[src/rtl/fakeram7_tdp_64x32_arbiter.sv]
// Round-robin arbiter sharing one 64x32 true-dual-port fakeram7 macro.
// Grants up to two requesters per cycle (ports A/B) and routes read data back.
module fakeram7_tdp_64x32_arbiter #(
   parameter int NREQ       = 4,
   parameter int BITS       = 32,
   parameter int ADDR_WIDTH = 6,
   parameter int IDW        = $clog2(NREQ)
) (
   input  logic                       clk,
   input  logic                       rst,
   input  logic [NREQ-1:0]            req_valid,
   output logic [NREQ-1:0]            req_ready,
   input  logic [NREQ-1:0]            req_we,
   input  logic [NREQ*ADDR_WIDTH-1:0] req_addr,
   input  logic [NREQ*BITS-1:0]       req_wdata,
   input  logic [NREQ*BITS-1:0]       req_wmask,
   output logic [NREQ-1:0]            rsp_valid,
   output logic [NREQ*BITS-1:0]       rsp_data,
   output logic                       ram_ce_A,
   output logic                       ram_we_A,
   output logic [ADDR_WIDTH-1:0]      ram_addr_A,
   output logic [BITS-1:0]            ram_wd_A,
   output logic [BITS-1:0]            ram_wmask_A,
   input  logic [BITS-1:0]            ram_rd_A,
   output logic                       ram_ce_B,
   output logic                       ram_we_B,
   output logic [ADDR_WIDTH-1:0]      ram_addr_B,
   output logic [BITS-1:0]            ram_wd_B,
   output logic [BITS-1:0]            ram_wmask_B,
   input  logic [BITS-1:0]            ram_rd_B
);

   localparam logic [IDW:0] NREQ_W = (IDW+1)'(NREQ);

   logic [IDW-1:0]        rr_ptr;
   logic                  pend_a;
   logic                  pend_b;
   logic [IDW-1:0]        id_a;
   logic [IDW-1:0]        id_b;

   logic [ADDR_WIDTH-1:0] addr_v [NREQ];
   logic [BITS-1:0]       wd_v   [NREQ];
   logic [BITS-1:0]       wm_v   [NREQ];

   logic                  ga_vld;
   logic                  gb_vld;
   logic [IDW-1:0]        ga;
   logic [IDW-1:0]        gb;
   logic [IDW:0]          scan_sum;
   logic [IDW-1:0]        scan_idx;
   logic                  conflict;
   logic                  gb_gnt;
   logic [IDW-1:0]        last_gnt;
   logic [IDW:0]          nxt_sum;
   logic [IDW-1:0]        rr_nxt;

   // Split the flat request buses into per-requester fields
   always_comb begin
      for (int i = 0; i < NREQ; i++) begin
         addr_v[i] = req_addr[i*ADDR_WIDTH +: ADDR_WIDTH];
         wd_v[i]   = req_wdata[i*BITS +: BITS];
         wm_v[i]   = req_wmask[i*BITS +: BITS];
      end
   end

   // Scan from rr_ptr: first valid goes to port A, next valid to port B
   always_comb begin
      ga_vld   = 1'b0;
      gb_vld   = 1'b0;
      ga       = '0;
      gb       = '0;
      scan_sum = '0;
      scan_idx = '0;
      for (int k = 0; k < NREQ; k++) begin
         scan_sum = {1'b0, rr_ptr} + (IDW+1)'(k);
         if (scan_sum >= NREQ_W)
            scan_sum = scan_sum - NREQ_W;
         scan_idx = scan_sum[IDW-1:0];
         if (!rst && req_valid[scan_idx]) begin
            if (!ga_vld) begin
               ga_vld = 1'b1;
               ga     = scan_idx;
            end else if (!gb_vld) begin
               gb_vld = 1'b1;
               gb     = scan_idx;
            end
         end
      end
   end

   // Same-address pair involving a write is serialized: B waits
   assign conflict = ga_vld && gb_vld
                  && (addr_v[ga] == addr_v[gb])
                  && (req_we[ga] || req_we[gb]);
   assign gb_gnt   = gb_vld && !conflict;

   // Ready one-hot per granted requester
   always_comb begin
      req_ready = '0;
      if (ga_vld)
         req_ready[ga] = 1'b1;
      if (gb_gnt)
         req_ready[gb] = 1'b1;
   end

   // Drive both macro ports; idle ports get all-zero, never X
   always_comb begin
      ram_ce_A    = ga_vld;
      ram_we_A    = ga_vld ? req_we[ga] : 1'b0;
      ram_addr_A  = ga_vld ? addr_v[ga] : '0;
      ram_wd_A    = ga_vld ? wd_v[ga]   : '0;
      ram_wmask_A = ga_vld ? wm_v[ga]   : '0;
      ram_ce_B    = gb_gnt;
      ram_we_B    = gb_gnt ? req_we[gb] : 1'b0;
      ram_addr_B  = gb_gnt ? addr_v[gb] : '0;
      ram_wd_B    = gb_gnt ? wd_v[gb]   : '0;
      ram_wmask_B = gb_gnt ? wm_v[gb]   : '0;
   end

   // Next priority pointer: one past the last granted requester
   always_comb begin
      last_gnt = gb_gnt ? gb : ga;
      nxt_sum  = {1'b0, last_gnt} + (IDW+1)'(1);
      if (nxt_sum >= NREQ_W)
         nxt_sum = '0;
      rr_nxt   = nxt_sum[IDW-1:0];
   end

   // Pointer and pending-read tracking
   always_ff @(posedge clk) begin
      if (rst) begin
         rr_ptr <= '0;
         pend_a <= 1'b0;
         pend_b <= 1'b0;
         id_a   <= '0;
         id_b   <= '0;
      end else begin
         if (ga_vld)
            rr_ptr <= rr_nxt;
         pend_a <= ga_vld && !req_we[ga];
         pend_b <= gb_gnt && !req_we[gb];
         id_a   <= ga;
         id_b   <= gb;
      end
   end

   // Route registered macro read data back to the owning requester
   always_comb begin
      rsp_valid = '0;
      rsp_data  = '0;
      for (int i = 0; i < NREQ; i++) begin
         if (!rst && pend_a && (id_a == IDW'(i))) begin
            rsp_valid[i]             = 1'b1;
            rsp_data[i*BITS +: BITS] = ram_rd_A;
         end else if (!rst && pend_b && (id_b == IDW'(i))) begin
            rsp_valid[i]             = 1'b1;
            rsp_data[i*BITS +: BITS] = ram_rd_B;
         end
      end
   end

endmodule

[config.mk]
export PLATFORM = ihp-sg13g2
export DESIGN_NAME = fakeram7_tdp_64x32_arbiter
export DESIGN_NICKNAME = d
export VERILOG_FILES = /design/src/rtl/fakeram7_tdp_64x32_arbiter.sv
export SDC_FILE = /design/constraint.sdc
export NUM_CORES = 1
export LEC_CHECK = 0
export BUFFER_PORTS_ARGS = -buffer_cell sg13g2_buf_2
export CORE_MARGIN = 30
export CORE_UTILIZATION = 50
export DETAILED_ROUTE_END_ITERATION = 12
export PLACE_DENSITY = 0.89
export SLEW_MARGIN = 30
export SYNTH_ARGS = -nofsm -noshare
export SYNTH_HDL_FRONTEND = slang
export SYNTH_SLANG_ARGS = --single-unit
[constraint.sdc]
create_clock -name clk -period 4.23 [get_ports clk]
set_input_delay 0.423 -clock clk [delete_from_list [all_inputs] [get_ports clk]]
set_output_delay 0.423 -clock clk [all_outputs]
set_load 0.02 [all_outputs]
==> results of run 1 <==
worst register-to-register path: cells and delay by family (launching register included):
family,cells,stage delay (ps)
AO/OA/AOI/OAI,2,610
flip-flops,1,250
buffers and inverters,4,950
multiplexers,2,450
AND/OR/NAND/NOR,5,740
final cells by class:
class | count | area, um^2 | share of cell area
flip-flops and latches | 8 | 392 | 0.0197
repair buffers | 825 | 7150 | 0.359
multi-input cells | 1101 | 12100 | 0.609
inverters | 22 | 125 | 0.00628
clock buffers | 3 | 70.8 | 0.00355
tie cells | 8 | 58.1 | 0.00291
cells in the mapped netlist, types with 2 or more instances:
library cell / n / area share
sg13g2_buf_4: 12 / 0.012
sg13g2_xor2_1: 2 / 0.0021
sg13g2_nor4_2: 2 / 0.0031
sg13g2_and3_1: 12 / 0.011
sg13g2_or2_1: 9 / 0.0058
sg13g2_nor3_1: 66 / 0.043
sg13g2_mux2_1: 43 / 0.055
sg13g2_inv_2: 3 / 0.0015
sg13g2_nand2_1: 296 / 0.15
sg13g2_nand3_1: 31 / 0.020
sg13g2_inv_1: 19 / 0.0073
sg13g2_nand3b_1: 3 / 0.0027
sg13g2_nand2b_1: 12 / 0.0077
sg13g2_and4_1: 3 / 0.0031
sg13g2_nand4_1: 12 / 0.0093
sg13g2_nor4_1: 22 / 0.017
sg13g2_a221oi_1: 11 / 0.011
sg13g2_a22oi_1: 108 / 0.083
sg13g2_and2_1: 122 / 0.079
sg13g2_nor2b_1: 21 / 0.014
sg13g2_a21oi_1: 151 / 0.097
sg13g2_buf_8: 11 / 0.018
sg13g2_dfrbpq_1: 8 / 0.028
sg13g2_mux4_1: 66 / 0.18
sg13g2_o21ai_1: 39 / 0.025
sg13g2_buf_2: 30 / 0.019
sg13g2_a21o_1: 9 / 0.0081
sg13g2_buf_1: 94 / 0.048
sg13g2_nor2_1: 57 / 0.029
kinds of logic after synthesis:
logic type / after synthesis / share of synthesized area
XOR/XNOR: 2 / 0.00206
AO/OA/AOI/OAI: 318 / 0.225
AND/OR/NAND/NOR: 672 / 0.400
multiplexers: 109 / 0.234
other: 1 / 0.000515
flip-flops: 8 / 0.0278
buffers and inverters: 170 / 0.111
registers in the layout, summed over array words and instances (netlist names):
register and flops:
id_a 2, id_b 2, pend_a 1, pend_b 1, rr_ptr 2
worst paths after layout:
| check | start | endpoint | slack [ps] | depth (start not counted) |
|---|---|---|---|---|
| max | req_valid[2] | ram_wmask_B[11] | 250 | 17 |
| min | rst | pend_b$_SDFF_PP0_ | 490 | 2 |
| min reg2reg | rr_ptr[1]$_SDFFE_PP0P_ | id_b[0]$_SDFF_PP0_ | 760 | 4 |
| max reg2reg | rr_ptr[0]$_SDFFE_PP0P_ | rr_ptr[1]$_SDFFE_PP0P_ | 1120 | 13 |
power by group:
group / internal (mW) / total [mW] / switching [mW]
Clock: 0.0520 / 0.0719 / 0.0196
Combinational: 1.78 / 4.02 / 2.24
Sequential: 0.144 / 0.164 / 0.0192
per-layer routing:
layer   up-vias  GRT usage  share of wire
Metal1     6016          -              -
Metal4       88     0.0368           0.11
Metal3     1249      0.305           0.45
Metal5        -    0.00437          0.011
Metal2     6444      0.441           0.42
stage by stage:
step / hold WS [ps] / worst slack, ps / power [mW] / std cells / utilization
CTS: 477 / 348 / 4.14 / 1967 / 0.715
global route: 481 / 58.8 / 4.43 / 1967 / 0.715
global placement: 604 / 521 / 3.99 / 1964 / 0.712
floorplan: 642 / 1520 / 2.88 / 1287 / -
detailed placement: 621 / 357 / 4.06 / 1964 / 0.712
finish: 486 / 252 / 4.26 / 1967 / 0.715
==> results.md, run 1 <==
Clock tree:
- In this run, CTS created clock tree buffers numbering 3.
- The number of hold buffers added after CTS was 0.
- The tree is rooted in a sg13g2_buf_8.
- For this design, the sink count on the clock tree is 8.
- The post-CTS setup buffer count is 0.
- TritonCTS built the clock tree.
- The clock passes through at most 2 buffers.
- The number of gates resized after CTS was 0.
- The deepest level of the CTS H-tree is 1.
- The clock transition at the register clock pins on the worst setup and hold paths after CTS is 20 ps.
- The latest clock arrival within the worst-skew pair is 120 ps.

Placed design:
- Summed over all nets, the half-perimeter wirelength after detailed placement is 72100 um.
- During placement, the flow inserted port buffers numbering 633.
- At the end of routability-driven placement, the weighted congestion stood at between 0.7 and 0.8.
- The cell area after placement is between 15000 and 20000 um^2.

Global routing:
- In the global route stage, overall resource usage came out at 0.192.
- The first global-routing pass estimated 109000 um of wire.
- The initial antenna violation count came to 0.
- Entering global routing, the biggest net connects 9 pins.
- The global route total overflow is 0.
- The via count of the first global-routing pass was 12500.

Cells and area:
- At the end of the flow, the number of nets in the layout was 2323.
- In the final layout, the share of cells above drive strength 1 is 0.330.
- The growth of design area from synthesis to finish is 41.4%.
- The commonest non-fill, non-tap cell in the layout is sg13g2_buf_2.
- The repair_antennas step left the layout with diodes totalling 0.
- The total of fill cells in the finished design is about 1500.
- The area of all placed cells without fillers is 19900 um^2.
- The top cell types in the final layout, fill and taps aside, are 639 x sg13g2_buf_2, 296 x sg13g2_nand2_1, 186 x sg13g2_buf_1.

Floorplan:
- The number of cell rows is between 40 and 50.
- 634 I/O pins were placed.
- The effective utilization at floorplan is 0.506.
- The die is 228 um wide.
- The core box area is 27900 um^2.
- The area of the die is 51900 um^2.
- The design received a total of 0 well taps at floorplan.
- The die outline height is 228 um.

Route:
- In the final routing, the length of wire on Metal2 measures approximately 34000 um.
- The routed design uses 9250 um of Metal4 wire.
- Dividing the detail-routed wire length by the instance count gives 40.9 um.
- In the detailed route, the total length drawn on Metal3 is 36300 um.
- The DRC violation count after routing is 0.
- After the first detailed-routing iteration, the DRC count stood at 1337.
- Dividing the detail-routed via count by the number of cells gives 7.01.
- The final antenna-violating net count is 0.
- The first TritonRoute pass finished after 5 iterations.
- Detailed routing inserted a total of roughly 14000 vias.
- The total wirelength of the detailed-routed design is between 80000 and 90000 um.

Critical path:
- The slowest stage of the critical path belongs to the cell sg13g2_a221oi_1.
- The most frequent cell on the critical path is sg13g2_buf_1.
- Data on the critical path arrives at its endpoint at between 3000 and 4000 ps.
- Broken down by cell family, the worst path's largest delay share belongs to buffers and inverters.
- The critical path goes through buf_2 -> buf_1 -> mux4_1 -> nand3b_1 -> nand2_2 -> a221oi_1 -> buf_1 -> buf_1 -> a22oi_1 -> and3_2 -> nor2_1 -> and4_1 -> buf_1 -> buf_1 -> buf_1 -> nor3_1 -> buf_2.
- In this run the worst path has a maximum fanout of 8.
- STA classifies the critical path endpoint as a primary output.
- The critical path is of the input pin to primary output type.
- The number of buffer and inverter instances along the worst setup path is 8.
- The nature of the critical path startpoint is an input pin.
- The data required time at the worst endpoint is 3810 ps.
- On the worst path, the slowest cell contributes a delay of around 430 ps.

Pwr:
- For this design the ratio of total power to cell area is 214 nW/um^2.
- The leakage power is between 600 and 700 nW.
- The peak supply drop is a little under 6000 uV.

STA:
- Setup violations remaining at the end of the flow were counted as 0.
- The max-fanout violation count came to 0.
- In the finished design, the share of the clock period the worst path needs comes to 0.940.
- The sum of negative setup slack is 0 ps.
- The smallest clock period supported by the final layout is computed as 3980 ps.
- The number of pins with negative max-slew slack in the final report came to 0.
- The slew at the pin closest to its max-slew limit is between 400 and 500 ps.
- Setup repair after global routing left no endpoint under its margin.
- The fmax is 251 MHz.
- Between clock sinks in the finished design, the worst skew comes to 0.230 ps.
- Headroom to the max-slew limit came out at 0.812.
- The number of hold-slack violations in the final timing report is 0.

Logic synthesis:
- Synthesis inferred 8 register bits.
- The synthesis warning total is 1.
- The register area share after synthesis is 0.0278.
- The synthesized area per cell is 11.0 um^2.
- The total standard cell area after synthesis is 14100 um^2.
- The number of distinct library cells after synthesis is 35.
- The most instantiated flip-flop cell in the synthesis netlist is sg13g2_dfrbpq_1.
- In the synthesized netlist, the number of instances is between 1000 and 1500.

Run status:
- The flow ran to the end, and the final reports show no timing, DRC or antenna violations.

Hold path:
- The min-delay analysis places its worst path in the category input pin to flop.

Run:
- The number of max-capacitance violations reported is 0.
Note: power is estimated with default switching activity, not from simulation.
==> run 2, diff against run 1 <==
- REMOVE_ABC_BUFFERS: unset -> 1
==> run 2 against run 1 <==
Net effect:
- sequential power about the same
- count of clock-buffer cells in the layout unchanged
- clock skew barely moved
- sequential share of layout area is essentially flat
- total power down 1.4%
- first-iteration DRC count rose by 6.3%
- worst hold slack got worse by 2.1 ps
- critical path type unchanged
- largest power group unchanged
==> results.md, run 2 (synthesis gave the netlist of run 1 again) <==
Pwr:
- The leakage power is 636 nW (+0.70%).
- The peak supply drop is 17300 uV (+190%).
- The overall power came to 4.20 mW (-1.4%).
- The power density over cell area was 211 nW/um^2 (-1.2%).

Global routing:
- The overall routing resource usage is 0.193 (+0.000877).
- The routing usage on Metal4 is 0.0310 (-0.00584).
- The Metal3 track utilization from global routing is 0.320 (+0.0142).
- The initial antenna violation count is 0 (unchanged).
- The via count of the first global-routing pass was 12700 (+1.1%).
- The global-route Metal2 utilization is 0.433 (-0.00804).
- The maximum number of pins on one net before global-route repair was 9 (unchanged).
- The first-pass GRT wire length is 110000 um (+0.86%).
- The global route total overflow is 0 (unchanged).
- The busiest layer in global routing is Metal2.

Cells and area:
- The total of fill cells in the finished design is 1447 (-1.8%).
- The combined area of the multi-input logic cells is 12100 um^2 (unchanged).
- The growth of design area from synthesis to finish is 41.2%.
- The storage element area came to 392 um^2 (unchanged).
- The library cells used most frequently in the layout, excluding fill and tap cells, are 634 x sg13g2_buf_2, 296 x sg13g2_nand2_1, 188 x sg13g2_buf_1.
- The antenna diode count is 0 (unchanged).
- The final-stage net count came to 2320 (-0.13%).
- The commonest non-fill, non-tap cell in the layout is sg13g2_buf_2.
- In the final layout, the registers with the most flip-flops are id_a: 2 flops, id_b: 2 flops, rr_ptr: 2 flops.
- The proportion of layout cells with a drive suffix above 1 is 0.328 (-0.00204).

Placed design:
- The post-detailed-placement half-perimeter wirelength is 71800 um (-0.40%).
- The placer's final routability congestion estimate is 0.793 (+0.58%).
- The number of I/O port buffers was 633 (unchanged).

Clock tree:
- The maximum number of buffers from clock root to sink is 2 (unchanged).
- The cell at the root of the clock tree is sg13g2_buf_8.
- The deepest level of the CTS H-tree is 1 (unchanged).
- The clock tree from TritonCTS is built.
- The hold buffer count at CTS came to 0 (unchanged).
- The post-CTS setup buffer count came to 0 (unchanged).
- The number of sinks on the clock net is 8 (unchanged).
- The clock transition at the register clock pins on the worst setup and hold paths after CTS is 20 ps (about the same).
- The count of cells resized by post-cts repair is 0 (unchanged).
- The latest clock arrival within the worst-skew pair came to 120 ps (about the same).
- The clock buffer count from CTS is 3 (unchanged).

Critical path:
- The most frequent cell on the critical path is sg13g2_buf_1.
- By startpoint and endpoint, the worst setup path is classified as input pin to primary output.
- The nature of the critical path startpoint is an input pin.
- STA classifies the critical path endpoint as a primary output.
- The endpoint arrival time on the critical path came to 3550 ps (about the same).
- The critical-path maximum fanout is 8 (unchanged).
- The slowest stage cell on the critical path is sg13g2_a221oi_1.
- The stage delay of the slowest cell on the critical path is 370 ps (-60 ps).
- The data required time at the worst endpoint is 3810 ps (about the same).
- Walking the worst path, the cells encountered are buf_2 -> buf_1 -> mux4_1 -> nand3b_1 -> nand2_2 -> a221oi_1 -> buf_1 -> inv_1 -> a21oi_1 -> nor3_1 -> nor3_2 -> and4_1 -> buf_1 -> buf_1 -> buf_1 -> nor3_1 -> buf_2.

Floorplan:
- The die boundary width is 228 um (unchanged).
- The area of the die is 51900 um^2 (unchanged).
- The I/O pin total came to 634 (unchanged).
- The die outline height is 228 um (unchanged).
- The core box area is 27900 um^2 (unchanged).
- The number of tap cells added at floorplan was 0 (unchanged).
- The number of cell rows was 44 (unchanged).
- The effective utilization at floorplan came to 0.506 (unchanged).

STA:
- The final clock skew is 0.0692 ps (-0.161 ps).
- The slew at the pin closest to its max-slew limit came to 444 ps (-28.8 ps).
- The fmax is 252 MHz (+0.18%).
- Setup repair after global routing left no endpoint under its margin.
- The max-slew headroom at the worst pin is 0.823 (+0.0115).
- The post-route minimum period is 3970 ps (-7.15 ps).
- The sum of negative setup slack is 0 ps (unchanged).
- The number of hold-slack violations in the final timing report is 0 (unchanged).
- The number of pins with negative max-slew slack in the final report is 0 (unchanged).
- The max-fanout violation count was 0 (unchanged).
- The count of final setup violators came to 0 (unchanged).
- The period utilization is 0.939 (-0.00169).

Route:
- The total wirelength of the detailed-routed design is 80700 um (+0.35%).
- The average via count per standard cell came to 7.17 (+2.3%).
- The routed length on Metal3 is 37300 um (+2.8%).
- The DRC violation count after routing is 0 (unchanged).
- The routed wirelength normalized by instance count is 41.1 um (+0.50%).
- The total number of vias was 14100 (+2.1%).
- The wire length on Metal4 is 9730 um (+5.2%).
- The number of search-and-repair iterations in the first detailed-routing pass was 5 (unchanged).
- The routed length on Metal2 was 32400 um (-4.8%).
- The count of routing violations after the opening detailed-route iteration is 1421 (+6.3%).
- The final antenna-violating net count is 0 (unchanged).

Run:
- The number of max-capacitance violations reported is 0 (unchanged).

Hold path:
- The class of the tightest hold or removal check is input pin to flop.

Run status:
- The run finished with clean final reports.
==> run 2: cell types whose count changed in the layout (fill, tap and decap cells not counted) <==
| cell | before | now |
|---|---|---|
| sg13g2_buf_2 | 639 | 634 |
| sg13g2_buf_1 | 186 | 188 |
==> run 2: per-layer routing <==
metal,part of all wire,up-vias
Metal3,0.46,1409
Metal4,0.12,112
Metal2,0.40,6556
Metal1,-,6013
Metal5,0.016,-
==> run 2: final cells by class <==
class	instances	area share
clock buffers	3	0.00356
flip-flops and latches	8	0.0197
inverters	22	0.00629
tie cells	8	0.00292
repair buffers	822	0.358
multi-input cells	1101	0.610
==> run 2: metrics by stage <==
step	util	setup WS, ps	hold WS [ps]	std cells	instance area (um^2)
5_1_grt	0.714	16.3	480	1964	19900
6_report	0.714	259	484	1964	19900
2_1_floorplan	-	-4180	484	1139	12700
4_1_cts	0.714	374	473	1964	19900
3_5_place_dp	0.711	387	616	1961	19800
3_3_place_gp	0.711	501	610	1961	19800
==> run 2: power breakdown <==
part / internal [mW] / switching, mW / total, mW
clock: 0.0520 / 0.0187 / 0.0710
sequential: 0.144 / 0.0174 / 0.162
combinational: 1.77 / 2.20 / 3.96
total: 1.96 / 2.23 / 4.20
==> run 2: final timing paths <==
kind	from	slack (ps)	endpoint	depth (start not counted)
worst min-delay path	rst	480	pend_b$_SDFF_PP0_	2
worst max-delay path	req_valid[2]	260	ram_wmask_B[27]	17
worst max register to register	rr_ptr[1]$_SDFFE_PP0P_	1060	rr_ptr[1]$_SDFFE_PP0P_	13
worst min register to register	rr_ptr[1]$_SDFFE_PP0P_	850	pend_a$_SDFF_PP0_	4
==> run 2: critical path, delay by kind of cell <==
kind                   cells  cell delay [ps]
and+or+nand+nor            6              890
buffers and inverters      8             1460
muxes                      1              220
AOI/OAI and AO/OA          2              540
==> run 3, diff against run 2 <==
- BUFFER_PORTS_ARGS: -buffer_cell sg13g2_buf_2 -> -buffer_cell sg13g2_buf_1
==> run 3 against run 2 <==
Net effect:
- flip-flop and latch count stayed put
- largest cell class unchanged
- count of clock-buffer cells in the layout unchanged
- via count decreased by 1.4%
==> results.md, run 3 (synthesis gave the netlist of run 1 again) <==
Run status:
- The run finished with clean final reports.

Cells and area:
- From synthesis to final layout, the design area changed by 33.3%.
- In the final layout, the registers with the most flip-flops are id_a: 2 flops, id_b: 2 flops, rr_ptr: 2 flops.
- The total of fill cells in the finished design is 1488 (+2.8%).
- Leaving out fill and tap cells, the most frequent cells in the layout are 818 x sg13g2_buf_1, 296 x sg13g2_nand2_1, 151 x sg13g2_a21oi_1.
- The final-stage net count is 2323 (+0.13%).
- The count of placed standard cells in the final layout, fillers left out is 1967 (+0.15%).
- The antenna diode count came to 0 (unchanged).
- The proportion of layout cells with a drive suffix above 1 is 0.00915 (-0.319).
- The library cell used most frequently in the layout, excluding fill and tap cells, is sg13g2_buf_1.

STA:
- The fmax is 251 MHz (-0.48%).
- The final clock skew is 2.68 ps (+2.61 ps).
- Setup repair after global routing left no endpoint under its margin.
- The max-fanout violation count came to 0 (unchanged).
- The number of hold-slack violations in the final timing report is 0 (unchanged).
- The max-slew headroom at the worst pin is 0.779 (-0.0437).
- The period utilization is 0.943 (+0.00451).
- The count of final setup violators is 0 (unchanged).
- The slew at the pin closest to its max-slew limit is 553 ps (+109 ps).
- The number of pins with negative max-slew slack in the final report is 0 (unchanged).
- The post-route minimum period is 3990 ps (+19.1 ps).
- The sum of negative setup slack is 0 ps (unchanged).

Floorplan:
- The die outline height is 228 um (unchanged).
- The number of cell rows is 44 (unchanged).
- The I/O pin total came to 634 (unchanged).
- The effective utilization at floorplan is 0.506 (unchanged).
- The area of the die is 51900 um^2 (unchanged).
- The core box area is 27900 um^2 (unchanged).
- The die boundary width came to 228 um (unchanged).
- The number of tap cells added at floorplan is 0 (unchanged).

Global routing:
- The first-pass GRT wire length is 107000 um (-2.4%).
- The maximum number of pins on one net before global-route repair is 9 (unchanged).
- The overall routing resource usage was 0.188 (-0.00556).
- The global route total overflow came to 0 (unchanged).
- The via count of the first global-routing pass was 12700 (+0.19%).
- The initial antenna violation count is 0 (unchanged).

Route:
- The routed wirelength normalized by instance count was 39.6 um (-3.8%).
- The routed length on Metal2 is 30900 um (-4.5%).
- The average via count per standard cell is 7.06 (-1.6%).
- The total wirelength of the detailed-routed design was 77800 um (-3.6%).
- The wire length on Metal4 was 9280 um (-4.6%).
- The total number of vias was 13900 (-1.4%).
- The DRC violation count after routing was 0 (unchanged).
- The routed length on Metal3 is 36100 um (-3.2%).
- The number of search-and-repair iterations in the first detailed-routing pass is 5 (unchanged).
- The final antenna-violating net count came to 0 (unchanged).
- The count of routing violations after the opening detailed-route iteration is 1501 (+5.6%).

Clock tree:
- The clock tree from TritonCTS is built.
- The count of cells resized by post-cts repair was 0 (unchanged).
- The maximum number of buffers from clock root to sink is 2 (unchanged).
- The clock transition at the register clock pins on the worst setup and hold paths after CTS was 20 ps (about the same).
- The cell at the root of the clock tree is sg13g2_buf_8.
- The hold buffer count at CTS came to 0 (unchanged).
- The deepest level of the CTS H-tree came to 1 (unchanged).
- The latest clock arrival within the worst-skew pair came to 130 ps (about the same).
- The number of sinks on the clock net is 8 (unchanged).
- The clock buffer count from CTS is 3 (unchanged).
- The post-CTS setup buffer count is 0 (unchanged).

Critical path:
- The cell that appears most often on the critical path is sg13g2_buf_1.
- The data required time at the worst endpoint is 3810 ps (about the same).
- By startpoint and endpoint, the worst setup path is classified as flop to primary output.
- The kind of end point of the critical path is a primary output.
- The slowest stage cell on the critical path is sg13g2_a221oi_1.
- The kind of cell adding the most delay to the critical path is buffers and inverters.
- The critical-path maximum fanout is 8 (unchanged).
- The number of buffer and inverter instances along the worst setup path came to 6 (-2).
- The stage delay of the slowest cell on the critical path is 500 ps (+130 ps).
- The nature of the critical path startpoint is a flop.
- The signal on the critical path passes through buf_1 -> mux2_1 -> nand3b_1 -> nand2_2 -> a221oi_1 -> buf_1 -> buf_1 -> buf_1 -> buf_1 -> mux4_1 -> and2_1 -> buf_1.
- The endpoint arrival time on the critical path is 3570 ps (+20 ps).

Run:
- The number of max-capacitance violations reported is 0 (unchanged).

Pwr:
- The peak supply drop is 5890 uV (-66%).
- The power density over cell area is 216 nW/um^2 (+2.2%).
- The leakage power was 667 nW (+4.8%).
- The overall power came to 4.05 mW (-3.5%).

Placed design:
- The post-detailed-placement half-perimeter wirelength is 69700 um (-2.9%).
- The number of cells after detailed placement is 1964 (+0.15%).
- The number of I/O port buffers is 633 (unchanged).
- The placer's final routability congestion estimate is 0.799 (+0.83%).

Hold path:
- The path class of the tightest hold or removal check is input pin to flop.
==> run 3: cell count changes in the layout (fill, tap and decap cells not counted), sizes merged <==
cell	change
buf	+3
==> run 3: layer usage <==
layer / share of wire / vias to the layer above / GRT usage
Metal1: - / 6037 / -
Metal2: 0.40 / 6421 / 0.417
Metal3: 0.46 / 1329 / 0.311
Metal4: 0.12 / 102 / 0.0319
Metal5: 0.019 / - / 0.00531
==> run 3: final timing paths <==
check             slack (ps)  cells past startpoint                     end                   start
hold / removal           710                      4       pend_a$_SDFF_PP0_               req_we[1]
setup / recovery         240                     12         ram_wmask_A[15]  rr_ptr[0]$_SDFFE_PP0P_
setup reg to reg         850                     14  rr_ptr[1]$_SDFFE_PP0P_  rr_ptr[0]$_SDFFE_PP0P_
hold reg to reg          750                      4  rr_ptr[1]$_SDFFE_PP0P_  rr_ptr[1]$_SDFFE_PP0P_
==> run 3: area by class of cell <==
class,count,area [um^2],share of cell area
Multi-Input combinational cell,1101,12100,0.646
Timing Repair Buffer,825,6010,0.320
Sequential cell,8,392,0.0209
Inverter,22,125,0.00667
Clock buffer,3,70.8,0.00377
Tie cell,8,58.1,0.00309
==> run 3: tightest hold or removal path: cells and delay by family <==
kind                   cells  cell delay (ps)
and+or+nand+nor            1               80
muxes                      1              120
AOI/OAI and AO/OA          1               80
buffers and inverters      1               90
==> run 3: power by group <==
part           switching (mW)  internal [mW]  total [mW]
Clock                  0.0216         0.0521      0.0741
Combinational            2.18           1.63        3.81
Sequential             0.0185          0.144       0.163
Total                    2.22           1.83        4.05
==> run 3: stage by stage <==
stage | utilization | instance area [um^2] | hold slack (ps) | worst slack, ps
after global placement | 0.671 | 18700 | 725 | 406
after global routing | 0.674 | 18800 | 716 | 49.0
after floorplan | - | 12700 | 484 | -4180
final | 0.674 | 18800 | 707 | 240
after detailed placement | 0.672 | 18700 | 739 | 341
after CTS | 0.674 | 18800 | 680 | 311
